## src/rtl/muladd_pkg.sv

```systemverilog
// Shared constants and element/word types for the MulAdd result path.
package muladd_pkg;

    localparam int DATA_W    = 16;
    localparam int PAYLOAD_W = 2 * DATA_W;
    localparam int FRAME_LEN = 256;

    typedef logic [DATA_W-1:0]    result_elem_t;
    typedef logic [PAYLOAD_W-1:0] result_word_t;

endpackage

```

## src/rtl/muladd_sync_fifo.sv

```systemverilog
// Single-clock first-word fall-through FIFO. The head entry is visible on
// head_o whenever empty_o is low. A push while full is accepted only when a
// pop happens in the same cycle, which frees the slot being written.
module muladd_sync_fifo #(
    parameter int WIDTH = 32,
    parameter int DEPTH = 16
) (
    input  logic                     clk,
    input  logic                     rst_n,
    input  logic                     push_i,
    input  logic [WIDTH-1:0]         push_data_i,
    input  logic                     pop_i,
    output logic [WIDTH-1:0]         head_o,
    output logic                     full_o,
    output logic                     empty_o,
    output logic [$clog2(DEPTH):0]   level_o
);

    localparam int AW = $clog2(DEPTH);

    logic [WIDTH-1:0] mem [DEPTH];
    logic [AW-1:0]    wr_ptr;
    logic [AW-1:0]    rd_ptr;
    logic [AW:0]      count;
    logic             do_push;
    logic             do_pop;

    assign full_o  = (count == (AW+1)'(DEPTH));
    assign empty_o = (count == '0);
    assign level_o = count;
    assign head_o  = mem[rd_ptr];

    assign do_pop  = pop_i & ~empty_o;
    assign do_push = push_i & (~full_o | do_pop);

    // Storage array; no reset needed, contents are qualified by count.
    always_ff @(posedge clk) begin
        if (do_push) mem[wr_ptr] <= push_data_i;
    end

    // Pointers and occupancy; power-of-two depth lets pointers wrap naturally.
    always_ff @(posedge clk or negedge rst_n) begin
        if (!rst_n) begin
            wr_ptr <= '0;
            rd_ptr <= '0;
            count  <= '0;
        end else begin
            if (do_push) wr_ptr <= wr_ptr + AW'(1);
            if (do_pop)  rd_ptr <= rd_ptr + AW'(1);
            case ({do_push, do_pop})
                2'b10:   count <= count + (AW+1)'(1);
                2'b01:   count <= count - (AW+1)'(1);
                default: count <= count;
            endcase
        end
    end

endmodule

```

## src/rtl/muladd_result_unpacker.sv

```systemverilog
// Buffers packed two-element result words from MulAdd_top and re-emits them
// as a one-element-per-transfer valid/ready stream with frame markers.
// The producer cannot be stalled, so a full FIFO drops words and latches a
// sticky overflow flag.
module muladd_result_unpacker
    import muladd_pkg::*;
#(
    parameter int DATA_W     = muladd_pkg::DATA_W,
    parameter int FIFO_DEPTH = 16,
    parameter int FRAME_LEN  = muladd_pkg::FRAME_LEN
) (
    input  logic                          clk_data,
    input  logic                          rst_n,
    input  logic                          result_valid_i,
    input  logic [2*DATA_W-1:0]           result_payload_i,
    output logic                          out_valid_o,
    input  logic                          out_ready_i,
    output logic [DATA_W-1:0]             out_data_o,
    output logic                          out_last_o,
    output logic                          frame_done_o,
    output logic [$clog2(FIFO_DEPTH):0]   fifo_level_o,
    output logic                          overflow_o,
    input  logic                          clear_ovf_i
);

    localparam int CW = $clog2(FRAME_LEN);

    // Half-select FSM: which half of the head word is presented.
    localparam logic [0:0] HALF_HIGH = 1'b1;
    localparam logic [0:0] HALF_LOW  = 1'b0;

    logic [0:0]          half_q;
    logic [CW-1:0]       elem_cnt;
    logic [2*DATA_W-1:0] head;
    logic                fifo_full;
    logic                fifo_empty;
    logic                xfer;
    logic                pop;
    logic                drop;
    logic                at_last;

    assign out_valid_o = ~fifo_empty;
    assign xfer        = out_valid_o & out_ready_i;
    assign pop         = xfer & (half_q == HALF_LOW);
    // Full FIFO only takes the word if the low half leaves this cycle.
    assign drop        = result_valid_i & fifo_full & ~pop;
    assign at_last     = (elem_cnt == CW'(FRAME_LEN - 1));

    // Gate with valid so the idle output is a clean zero, not stale memory.
    assign out_data_o  = fifo_empty           ? '0 :
                         (half_q == HALF_HIGH) ? head[2*DATA_W-1:DATA_W]
                                               : head[DATA_W-1:0];
    assign out_last_o  = out_valid_o & at_last;

    muladd_sync_fifo #(
        .WIDTH (2*DATA_W),
        .DEPTH (FIFO_DEPTH)
    ) u_fifo (
        .clk         (clk_data),
        .rst_n       (rst_n),
        .push_i      (result_valid_i),
        .push_data_i (result_payload_i),
        .pop_i       (pop),
        .head_o      (head),
        .full_o      (fifo_full),
        .empty_o     (fifo_empty),
        .level_o     (fifo_level_o)
    );

    // Flip between high and low half on every accepted element.
    always_ff @(posedge clk_data or negedge rst_n) begin
        if (!rst_n) begin
            half_q <= HALF_HIGH;
        end else if (xfer) begin
            half_q <= (half_q == HALF_HIGH) ? HALF_LOW : HALF_HIGH;
        end
    end

    // Element position within the frame; wraps after the last element.
    always_ff @(posedge clk_data or negedge rst_n) begin
        if (!rst_n) begin
            elem_cnt <= '0;
        end else if (xfer) begin
            elem_cnt <= at_last ? '0 : elem_cnt + CW'(1);
        end
    end

    // One-cycle pulse after the final element of a frame is accepted.
    always_ff @(posedge clk_data or negedge rst_n) begin
        if (!rst_n) frame_done_o <= 1'b0;
        else        frame_done_o <= xfer & at_last;
    end

    // Sticky overflow; a drop in the same cycle as a clear keeps it set.
    always_ff @(posedge clk_data or negedge rst_n) begin
        if (!rst_n)           overflow_o <= 1'b0;
        else if (drop)        overflow_o <= 1'b1;
        else if (clear_ovf_i) overflow_o <= 1'b0;
    end

endmodule

```

## config.mk

```make
export PLATFORM = asap7
export DESIGN_NAME = muladd_result_unpacker
export DESIGN_NICKNAME = d
export VERILOG_FILES = /design/src/rtl/muladd_pkg.sv /design/src/rtl/muladd_sync_fifo.sv /design/src/rtl/muladd_result_unpacker.sv
export SDC_FILE = /design/constraint.sdc
export NUM_CORES = 1
export LEC_CHECK = 0
export ABC_CLOCK_PERIOD_IN_PS = 340
export BUFFER_PORTS_ARGS = -buffer_cell BUFx2_ASAP7_75t_R
export CAP_MARGIN = 20
export CORE_MARGIN = 1.2
export CORE_UTILIZATION = 30
export CORNER = BC
export DETAILED_ROUTE_END_ITERATION = 12
export GPL_TIMING_DRIVEN = 0
export PLACE_DENSITY_LB_ADDON = 0.12
export SYNTH_ARGS = -nofsm -noshare
export SYNTH_HDL_FRONTEND = slang
export SYNTH_SLANG_ARGS = --single-unit
```

## constraint.sdc

```tcl
# times in ps, capacitances in fF
create_clock -name clk_data -period 340 [get_ports clk_data]
set_clock_uncertainty 20 [all_clocks]
set_input_delay 34 -clock clk_data [delete_from_list [all_inputs] [get_ports clk_data]]
set_output_delay 34 -clock clk_data [all_outputs]
set_load 3 [all_outputs]
```

==> impl_metrics.json, run 1 <==
{
  "outcome": "finished, violations left",
  "violations": "negative setup slack",
  "fin_ws_ps": -45.0,
  "dr_wl_m4_um": 781,
  "p_sw_uw": 5050,
  "maxSlewViolCount": 0,
  "die-height_um": 37.0,
  "clkLatencyLatePin_ps": 80,
  "core_um2": 1190,
  "maxCapViolations": 0,
  "arrival_ps": 331,
  "hpwl_um": 8170,
  "fin_area_um2": 409,
  "synthesis.area_um2": 360,
  "start_util_pct": 30.4,
  "nFillCells": 5637,
  "totalWireLength_um": 10700,
  "portBuffers": 61,
  "comb_power_share_pct": 48.8,
  "wl_m3_um": 5440,
  "netlist_instances": 2770,
  "min_period_ps": 385,
  "vias_per_cell": 7.73,
  "grt_max_degree": 24,
  "synth_comb_area_leader": "compound AO/OA/AOI/OAI gates",
  "antenna_left": 0,
  "ys_ff_latch": 536,
  "fmax_mhz": 2600,
  "io_pins": 62,
  "crit_required_ps": 286,
  "crit_path_start_kind": "register",
  "p_clk_share_pct": 13.8,
  "path_class": "register to output port",
  "cp-end-kind": "output port",
  "drc_errors": 0,
  "synth_top_area_share_pct": 41.5,
  "synth_largest_area_cell": "DFFHQNx1",
  "place_congestion": 0.609,
  "clock-sinks": 536,
  "worstPathMaxFanout": 10,
  "tightest_slew_ps": 96.4,
  "grt_pass1_vias": 23400,
  "final-hold-violation-count": 0,
  "swShare_pct": 34.6,
  "synth_area_per_cell_um2": 0.130,
  "relSlewSlack_pct": 69.9,
  "rsz0062_at_grt": "true",
  "yosys-top-cells-area": "DFFHQNx1, AO21x1, NAND2x1",
  "yosysWarningCount": 1,
  "total_power_uw": 14600,
  "period_share_pct": 113,
  "setup_viol_count_final": 16,
  "clockBufferDepth": 3,
  "drt_iter0_drc": 721,
  "synth_cell_type_count": 36,
  "p_int_uw": 9550,
  "die_area_um2": 1370,
  "async_flop_share_pct": 4.48,
  "synth_fa_ha_area_share_pct": 0.113,
  "wl_per_cell_um": 3.11,
  "synth_ff_type": "DFFHQNx1",
  "leakagePower_uw": 0.255,
  "final_cells": 3427,
  "drive_gt1_share_pct": 38.9,
  "rows": 127,
  "vias": 26500,
  "synth_compound_area_share_pct": 25.3,
  "min_path_type": "primary input to register",
  "nets": 3125,
  "die_width_um": 37.0,
  "seq_area_frac_synth_pct": 44.0,
  "drt-m2-wl_um": 4260,
  "grt_pass1_wl_um": 14900,
  "power_density_nw_per_um2": 35700,
  "synth-xor-area-share_pct": 0.669,
  "synthTopCellsByCount": "DFFHQNx1, AO21x1, NAND2x1",
  "p_seq_share_pct": 37.4,
  "synth.most_common_cell": "DFFHQNx1",
  "placed_area_um2": 375,
  "grtUsageTotal_pct": 8.99,
  "dp_cells": 3172,
  "numCtsBuffers": 30,
  "cts_tree": "done",
  "h-tree-depth": 1,
  "clk_pin_slew_ps": 15,
  "syn2layout_area_growth_pct": 13.6,
  "irDropWorstVdd_v": 0.00844,
  "cts_root_buf": "BUFx8",
  "diodes": 0,
  "dr.pass1.iters": 4,
  "synth-simple-area-share_pct": 20.8,
  "grt_remaining_overflow": 0,
  "top_layer_used": "M5"
}
layer usage:
metal / track usage, % / up-vias
M1: - / 9851
M2: 20.6 / 15300
M3: 19.7 / 1260
M4: 1.99 / 115
M5: 0.933 / 0
M6: 0 / 0
M7: 0 / -
per-stage QoR:
step	hold slack (ps)	util, %	setup WS [ps]	setup TNS, ps
CTS	0.0145	34.2	-44.4	-681
finish	5.81	34.5	-45.0	-640
global route	2.25	34.5	-53.3	-826
global placement	18.6	31.6	-9.61	-76.7
floorplan	-11.8	-	39.9	0
detailed placement	18.7	31.6	-8.71	-66.3
area by class of cell:
cell class / count / area [um2] / area share, %
multi-input cells: 1744 / 169 / 41.3
flip-flops and latches: 536 / 158 / 38.7
plain buffers: 241 / 26.3 / 6.44
repair buffers: 262 / 20.3 / 4.97
clock buffers: 49 / 13.4 / 3.27
inverters: 247 / 10.9 / 2.66
well taps: 318 / 9.27 / 2.27
tie cells: 24 / 1.05 / 0.257
clock inverters: 6 / 0.437 / 0.107
placed cells by master (no fill, tap or decap), types with 6 or more instances in the layout:
cell,instances
BUFx12f,23
OA21x2,111
AND2x2,165
BUFx2,345
OA33x2,49
OR5x1,8
BUFx4f,19
AOI22x1,16
DFFHQNx1,512
BUFx3,70
AO32x1,16
AO21x2,56
BUFx6f,53
BUFx16f,28
DFFASRHQNx1,24
INVx1,244
INVx3,8
BUFx12,6
AND4x1,8
AO21x1,381
XNOR2x2,10
NAND2x1,344
OA211x2,240
NOR2x1,279
OR3x1,21
TIEHIx1,24
kinds of logic after synthesis:
family | count (synthesis)
AO/OA/AOI/OAI | 879
XOR/XNOR | 15
adder cells (fa/ha/maj) | 2
buffers and inverters | 489
flip-flops | 536
other | 1
AND/OR/NAND/NOR | 848
final timing paths:
path,to,cells past startpoint,slack (ps),start
min in group asynchronous,elem_cnt[3]$_DFFE_PN0P_,7,14,rst_n
worst min-delay path,u_fifo.mem[0][2]$_DFFE_PP_,6,6,result_payload_i[2]
worst max register to register,u_fifo.level_o[3]$_DFFE_PN0P_,10,14,u_fifo.level_o[3]$_DFFE_PN0P_
max in group asynchronous,frame_done_o$_DFF_PN0_,8,235,rst_n
worst max-delay path,out_data_o[6],8,-45,u_fifo.rd_ptr[0]$_DFFE_PN0P_
worst min register to register,u_fifo.mem[9][4]$_DFFE_PP_,2,25,u_fifo.mem[9][4]$_DFFE_PP_
timing repair:
| item | in CTS | in global routing |
|---|---|---|
| gates cloned | 3 | 4 |
| resized for setup | 121 | 39 |
| setup buffers | 3 | 8 |
| endpoints found under the setup margin | 16 | 17 |
| endpoints found under the hold margin | 553 | 0 |
| hold buffers | 183 | 0 |
| pin swaps | 5 | 11 |
worst max-delay path, stage by stage, from the launching register on:
cell and delay (ps):
DFFASRHQNx1 43, BUFx6f 18, BUFx6f 18, BUFx3 22, OA211x2 27, OA33x2 26, OA211x2 35, AO32x1 31
BUFx3 18
registers in the layout, summed over array words and instances, names as in the netlist:
name,cells
u_fifo.wr_ptr,4
u_fifo.mem,512
elem_cnt,8
half_q,1
u_fifo.level_o,5
overflow_o,1
frame_done_o,1
u_fifo.rd_ptr,4
power groups by stage:
stage               combinational (uW)  sequential, uW  clock, uW
floorplan                         5430            5460          0
global placement                  6530            5540          0
detailed placement                6570            5540          0
CTS                               6950            5460       2040
global route                      7390            5520       2100
finish                            7130            5450       2020
Note: power is estimated with default switching activity, not from simulation.
==> run 2: changes to the inputs <==
--- a/config.mk
+++ b/config.mk
@@ -8,7 +8,7 @@
 export ABC_CLOCK_PERIOD_IN_PS = 340
 export BUFFER_PORTS_ARGS = -buffer_cell BUFx2_ASAP7_75t_R
 export CAP_MARGIN = 20
-export CORE_MARGIN = 1.2
+export CORE_MARGIN = 1.5
 export CORE_UTILIZATION = 30
 export CORNER = BC
 export DETAILED_ROUTE_END_ITERATION = 12
@@ -16,4 +16,6 @@
 export PLACE_DENSITY_LB_ADDON = 0.12
 export SYNTH_ARGS = -nofsm -noshare
 export SYNTH_HDL_FRONTEND = slang
+export SYNTH_HIERARCHICAL = 1
+export SYNTH_MINIMUM_KEEP_SIZE = 0
 export SYNTH_SLANG_ARGS = --single-unit
==> run 2 against run 1 <==
The flow still finishes with violations (negative setup slack). Highest routed layer unchanged. Sequential share of layout area decreased by 0.84 points. Fmax decreased by 7.2%. First-iteration DRC count decreased by 40%. Synthesized cell count decreased by 1.2%. Combinational power increased by 8.6%. Final cell count about the same. Clock power decreased by 5%. Setup slack got worse by 30 ps. Wire length increased by 12%. Register-to-register slack got worse by 31 ps. Non-clock buffer count increased by 28. Critical path depth increased by 3. Largest power group unchanged.
==> impl_metrics.json, run 2 <==
{
  "placed_area_um2": 379,
  "hpwl_um": 8690,
  "async_flop_share_pct": 4.48,
  "synth_area_per_cell_um2": 0.133,
  "grt_pass1_vias": 23700,
  "die-height_um": 37.8,
  "min_path_type": "primary input to register",
  "yosys-top-cells-area": "DFFHQNx1, AO21x1, NAND2x1",
  "r2r-start": "u_fifo/level_o[2]$_DFFE_PN0P_",
  "wl_per_cell_um": 3.49,
  "largest_register_ffs": 512,
  "netlist_instances": 2738,
  "clockBufferDepth": 3,
  "relSlewSlack_pct": 74.4,
  "min_path_cells": 6,
  "drt_iter0_drc": 434,
  "r2r_slack_ps": -17,
  "min_to": "u_fifo/mem[14][7]$_DFFE_PP_",
  "grt_pass1_wl_um": 16300,
  "violations": "negative setup slack",
  "maxSlewViolCount": 0,
  "die_area_um2": 1430,
  "synth_top_area_share_pct": 41.0,
  "arrival_ps": 361,
  "p_int_uw": 9980,
  "nets": 3120,
  "crit_required_ps": 286,
  "place_congestion": 0.601,
  "rr_worst_depth": 16,
  "grtUsageTotal_pct": 9.56,
  "clkLatencyLatePin_ps": 82,
  "leakagePower_uw": 0.271,
  "period_share_pct": 122,
  "outcome": "finished, violations left",
  "p_clk_share_pct": 12.7,
  "ys_ff_latch": 536,
  "fin_ws_ps": -75.0,
  "top_register": "u_fifo/mem",
  "hp-start": "result_payload_i[7]",
  "swShare_pct": 34.1,
  "crit_path_start_kind": "register",
  "r2r_end": "u_fifo/level_o[3]$_DFFE_PN0P_",
  "clock-sinks": 536,
  "antenna_left": 0,
  "grt_remaining_overflow": 0,
  "synthesis.area_um2": 364,
  "clk_pin_slew_ps": 15,
  "irDropWorstVdd_v": 0.00967,
  "vias": 27100,
  "grt_max_degree": 25,
  "seq_area_frac_synth_pct": 43.5,
  "tightest_slew_ps": 82.0,
  "total_power_uw": 15200,
  "synthTopCellsByCount": "DFFHQNx1, AO21x1, NAND2x1",
  "comb_power_share_pct": 51.1,
  "drive_gt1_share_pct": 41.9,
  "portBuffers": 61,
  "layout_commonest_cell": "DFFHQNx1",
  "rows": 128,
  "p_seq_share_pct": 36.3,
  "dp_slack_ps": -63.1,
  "worstPathMaxFanout": 10,
  "drc_errors": 0,
  "syn2layout_area_growth_pct": 14.7,
  "yosysWarningCount": 33,
  "final-hold-violation-count": 0,
  "p_sw_uw": 5170,
  "h-tree-depth": 1,
  "die_width_um": 37.8,
  "synth.most_common_cell": "DFFHQNx1",
  "synth_largest_area_cell": "DFFHQNx1",
  "maxCapViolations": 0,
  "vias_per_cell": 7.91,
  "min_period_ps": 415,
  "path_class": "register to output port",
  "start_util_pct": 30.3,
  "io_pins": 62,
  "setup_viol_count_final": 17,
  "diodes": 0,
  "numCtsBuffers": 30,
  "synth_cell_type_count": 39,
  "power_density_nw_per_um2": 36300,
  "cts_tree": "done",
  "fmax_mhz": 2410,
  "core_um2": 1200,
  "rsz0062_at_grt": "true",
  "cp-end-kind": "output port",
  "synth_ff_type": "DFFHQNx1",
  "totalWireLength_um": 11900,
  "dr.pass1.iters": 4,
  "layout_common_cells": "DFFHQNx1, AO21x1, NAND2x1",
  "fin_setup_tns_ps": -1079,
  "cts_root_buf": "BUFx8",
  "fin_area_um2": 418
}
==> run 2: changes by cell type in the layout (fill, tap and decap cells not counted), moves of 42 or more <==
cell | before | now
OA21x2 | 111 | 225
INVx1 | 244 | 101
AO221x1 | 1 | 43
OA33x2 | 49 | 5
OA211x2 | 240 | 76
AO21x2 | 56 | 150
==> run 2: area by class of cell <==
type,instances,area (um2)
Inverter,107,4.99
Tie cell,24,1.05
Multi-Input combinational cell,1851,179
Fill cell,5643,786
Clock buffer,50,12.5
Tap cell,321,9.36
Clock inverter,5,0.365
Buffer,241,28.5
Timing Repair Buffer,290,23.9
Sequential cell,536,158
==> run 2: worst max-delay path, stage by stage, from the launching register on <==
cell         delay [ps]
DFFASRHQNx1          42
BUFx4f               20
INVx4                11
AND2x4               24
BUFx4f               20
OA211x2              29
OR4x1                28
AO222x2              36
AND2x2               17
AO21x2               21
AND2x4               15
BUFx6f               12
==> run 2: how the worst max path moves through the flow <==
stage | endpoint | startpoint | cells after the start
6_report | out_data_o[9] | u_fifo/rd_ptr[1]$_DFFE_PN0P_ | 11
3_3_place_gp | u_fifo/level_o[3]$_DFFE_PN0P_ | u_fifo/level_o[3]$_DFFE_PN0P_ | 17
4_1_cts | out_data_o[9] | u_fifo/rd_ptr[0]$_DFFE_PN0P_ | 11
5_1_grt | out_data_o[5] | u_fifo/rd_ptr[0]$_DFFE_PN0P_ | 11
2_1_floorplan | u_fifo/level_o[3]$_DFFE_PN0P_ | u_fifo/level_o[3]$_DFFE_PN0P_ | 17
3_5_place_dp | u_fifo/level_o[3]$_DFFE_PN0P_ | u_fifo/level_o[3]$_DFFE_PN0P_ | 17
==> run 2: through the flow <==
stage	hold slack, ps	std cells	util, %
CTS	0.0941	3407	34.4
finish	2.95	3425	34.7
global placement	18.9	3142	31.5
floorplan	-11.8	2760	-
detailed placement	19.6	3142	31.5
global route	0.711	3425	34.7
==> run 2: timing repair <==
action / in CTS / in global routing
resized for setup: 177 / 58
gates cloned: 7 / 3
hold endpoints to repair: 555 / 1
endpoints found under the setup margin: 463 / 252
hold buffers: 176 / 1
setup buffers: 27 / 15
pin swaps: 24 / 46
==> run 2: cells by family after synthesis <==
logic type / share of synthesized area [%]
AO/OA/AOI/OAI: 25.4
other: 0.0240
flip-flops: 43.5
buffers and inverters: 7.78
adder cells (fa/ha/maj): 0.112
XOR/XNOR: 0.748
AND/OR/NAND/NOR: 22.4
==> run 2: power groups by stage <==
stage | Sequential [uW] | Clock, uW | Combinational, uW
finish | 5490 | 1920 | 7740
global route | 5560 | 2010 | 7990
CTS | 5500 | 1940 | 7450
detailed placement | 5590 | 0 | 6980
global placement | 5580 | 0 | 6950
floorplan | 5480 | 0 | 5770
==> run 2: routing by layer <==
| metal | vias to the layer above | track usage, % | wire (um) |
|---|---|---|---|
| M2 | 15700 | 22.9 | 5060 |
| M1 | 9821 | - | - |
| M7 | - | 0 | 0 |
| M6 | 0 | 0 | 0 |
| M5 | 0 | 1.16 | 194 |
| M4 | 139 | 1.82 | 799 |
| M3 | 1442 | 20.2 | 5880 |
==> run 3: changes to the inputs <==
--- a/config.mk
+++ b/config.mk
@@ -11,6 +11,7 @@
 export CORE_MARGIN = 1.5
 export CORE_UTILIZATION = 30
 export CORNER = BC
+export CTS_BUF_LIST = BUFx4_ASAP7_75t_R BUFx8_ASAP7_75t_R BUFx16f_ASAP7_75t_R
 export DETAILED_ROUTE_END_ITERATION = 12
 export GPL_TIMING_DRIVEN = 0
 export PLACE_DENSITY_LB_ADDON = 0.12
==> run 3 against run 2 <==
The flow still finishes with violations (negative setup slack). Hold slack worse by 0.10 ps. Sequential share of layout area hardly changed. Sequential power hardly changed. Clock power is 2% lower. Wire length is 0.10% lower. Fmax is 0.31% higher. Global-route usage hardly changed. Critical endpoint unchanged.
==> impl_metrics.json, run 3 (synthesized netlist as in run 2, its figures left out) <==
{
  "grtUsageTotal_pct": 9.56,
  "crit_required_ps": 286,
  "cp-end-kind": "output port",
  "min_period_ps": 414,
  "leakagePower_uw": 0.271,
  "crit_path_start_kind": "register",
  "final-hold-violation-count": 0,
  "vias": 27100,
  "layout_common_cells": "DFFHQNx1, AO21x1, NAND2x1",
  "clk_pin_slew_ps": 15,
  "outcome": "finished, violations left",
  "fin_setup_tns_ps": -1076,
  "tightest_slew_ps": 78.5,
  "syn2layout_area_growth_pct": 14.6,
  "nFillCells": 5640,
  "numCtsBuffers": 30,
  "totalWireLength_um": 11900,
  "irDropWorstVdd_v": 0.0105,
  "multiInputGateArea_um2": 179,
  "cts_tree": "done",
  "top_register": "u_fifo/mem",
  "clkLatencyLatePin_ps": 82,
  "wl_per_cell_um": 3.48,
  "period_share_pct": 122,
  "die_width_um": 37.8,
  "die_area_um2": 1430,
  "maxCapViolations": 0,
  "drc_errors": 0,
  "largest_register_ffs": 512,
  "rsz0062_at_grt": "true",
  "fin_area_um2": 417,
  "grt_remaining_overflow": 0,
  "core_um2": 1200,
  "cp_slowest_cell": "DFFASRHQNx1",
  "portBuffers": 61,
  "nets": 3118,
  "path_class": "register to output port",
  "power_density_nw_per_um2": 36200,
  "hold_ws_ps": 2.84,
  "setup_viol_count_final": 17,
  "grt_pass1_vias": 23700,
  "layout_commonest_cell": "DFFHQNx1",
  "placed_area_um2": 379,
  "io_pins": 62,
  "cts_root_buf": "BUFx8",
  "hpwl_um": 8690,
  "critical_path.max_stage_delay_ps": 41,
  "dr.pass1.iters": 4,
  "maxSlewViolCount": 0,
  "vias_per_cell": 7.91,
  "relSlewSlack_pct": 75.5,
  "min_path_type": "primary input to register",
  "diodes": 0,
  "regArea_um2": 158,
  "fin_util_pct": 34.7,
  "start_util_pct": 30.3,
  "h-tree-depth": 1,
  "rows": 128,
  "drt_iter0_drc": 463,
  "worstPathMaxFanout": 10,
  "drive_gt1_share_pct": 41.9,
  "place_congestion": 0.601,
  "violations": "negative setup slack",
  "grt_max_degree": 25,
  "antenna_left": 0,
  "worstPathCellList": "BUFx4f, INVx4, AND2x4, BUFx4f, OA211x2, OR4x1, AO222x2, AND2x2, AO21x2, AND2x4, BUFx6f",
  "clockBufferDepth": 3,
  "grt_pass1_wl_um": 16200,
  "total_power_uw": 15100,
  "die-height_um": 37.8,
  "fmax_mhz": 2420,
  "arrival_ps": 360,
  "fin_ws_ps": -73.7,
  "clock-sinks": 536
}
run 3: area by class of cell:
type,count,share of cell area (%)
buffer,241,6.83
clock buffer,46,2.85
clock inverter,9,0.143
inverter,107,1.19
multi-input combinational,1851,42.9
sequential,536,37.9
tap,321,2.24
tie,24,0.252
timing repair buffer,288,5.69
run 3: per-stage QoR:
stage,setup WS (ps),cells
2_1_floorplan,-33.1,2760
3_3_place_gp,-67.2,3142
3_5_place_dp,-63.1,3142
4_1_cts,-81.1,3405
5_1_grt,-83.8,3423
6_report,-73.7,3423
run 3: critical path: cells and delay by family, from the launching register on:
kind	cells	cell delay (ps)
compound gates	3	86
buf+inv	4	63
flops	1	41
simple gates	4	83
run 3: what timing repair did:
action | CTS | global route
setup buffers | 27 | 15
gates cloned | 7 | 3
endpoints found under the setup margin | 465 | 253
pin swaps | 24 | 46
gates resized for setup | 177 | 58
hold endpoints to repair | 555 | 1
hold buffers | 174 | 1
run 3: path summary, 6_finish.rpt:
check	startpoint	to	slack (ps)	depth (start not counted)
max in group asynchronous	rst_n	elem_cnt[4]$_DFFE_PN0P_	228	9
hold reg to reg	elem_cnt[7]$_DFFE_PN0P_	frame_done_o$_DFF_PN0_	23	1
min in group asynchronous	rst_n	u_fifo/rd_ptr[3]$_DFFE_PN0P_	11	8
hold / removal	result_payload_i[7]	u_fifo/mem[14][7]$_DFFE_PP_	3	6
setup / recovery	u_fifo/rd_ptr[1]$_DFFE_PN0P_	out_data_o[9]	-74	11
setup reg to reg	u_fifo/level_o[2]$_DFFE_PN0P_	u_fifo/level_o[3]$_DFFE_PN0P_	-17	16
run 3: per-layer routing:
metal	GRT usage [%]	wire, um	vias up	part of all wire (%)
M4	1.80	826	156	6.9
M7	0	0	-	0
M3	20.2	5870	1482	49
M2	22.9	5030	15600	42
M6	0	0	0	0
M1	-	-	9817	-
M5	1.18	205	0	1.7
run 3: where the power goes:
group | total [uW] | switching [uW] | internal (uW)
logic | 7730 | 3390 | 4340
clock network | 1880 | 885 | 993
registers | 5490 | 891 | 4600
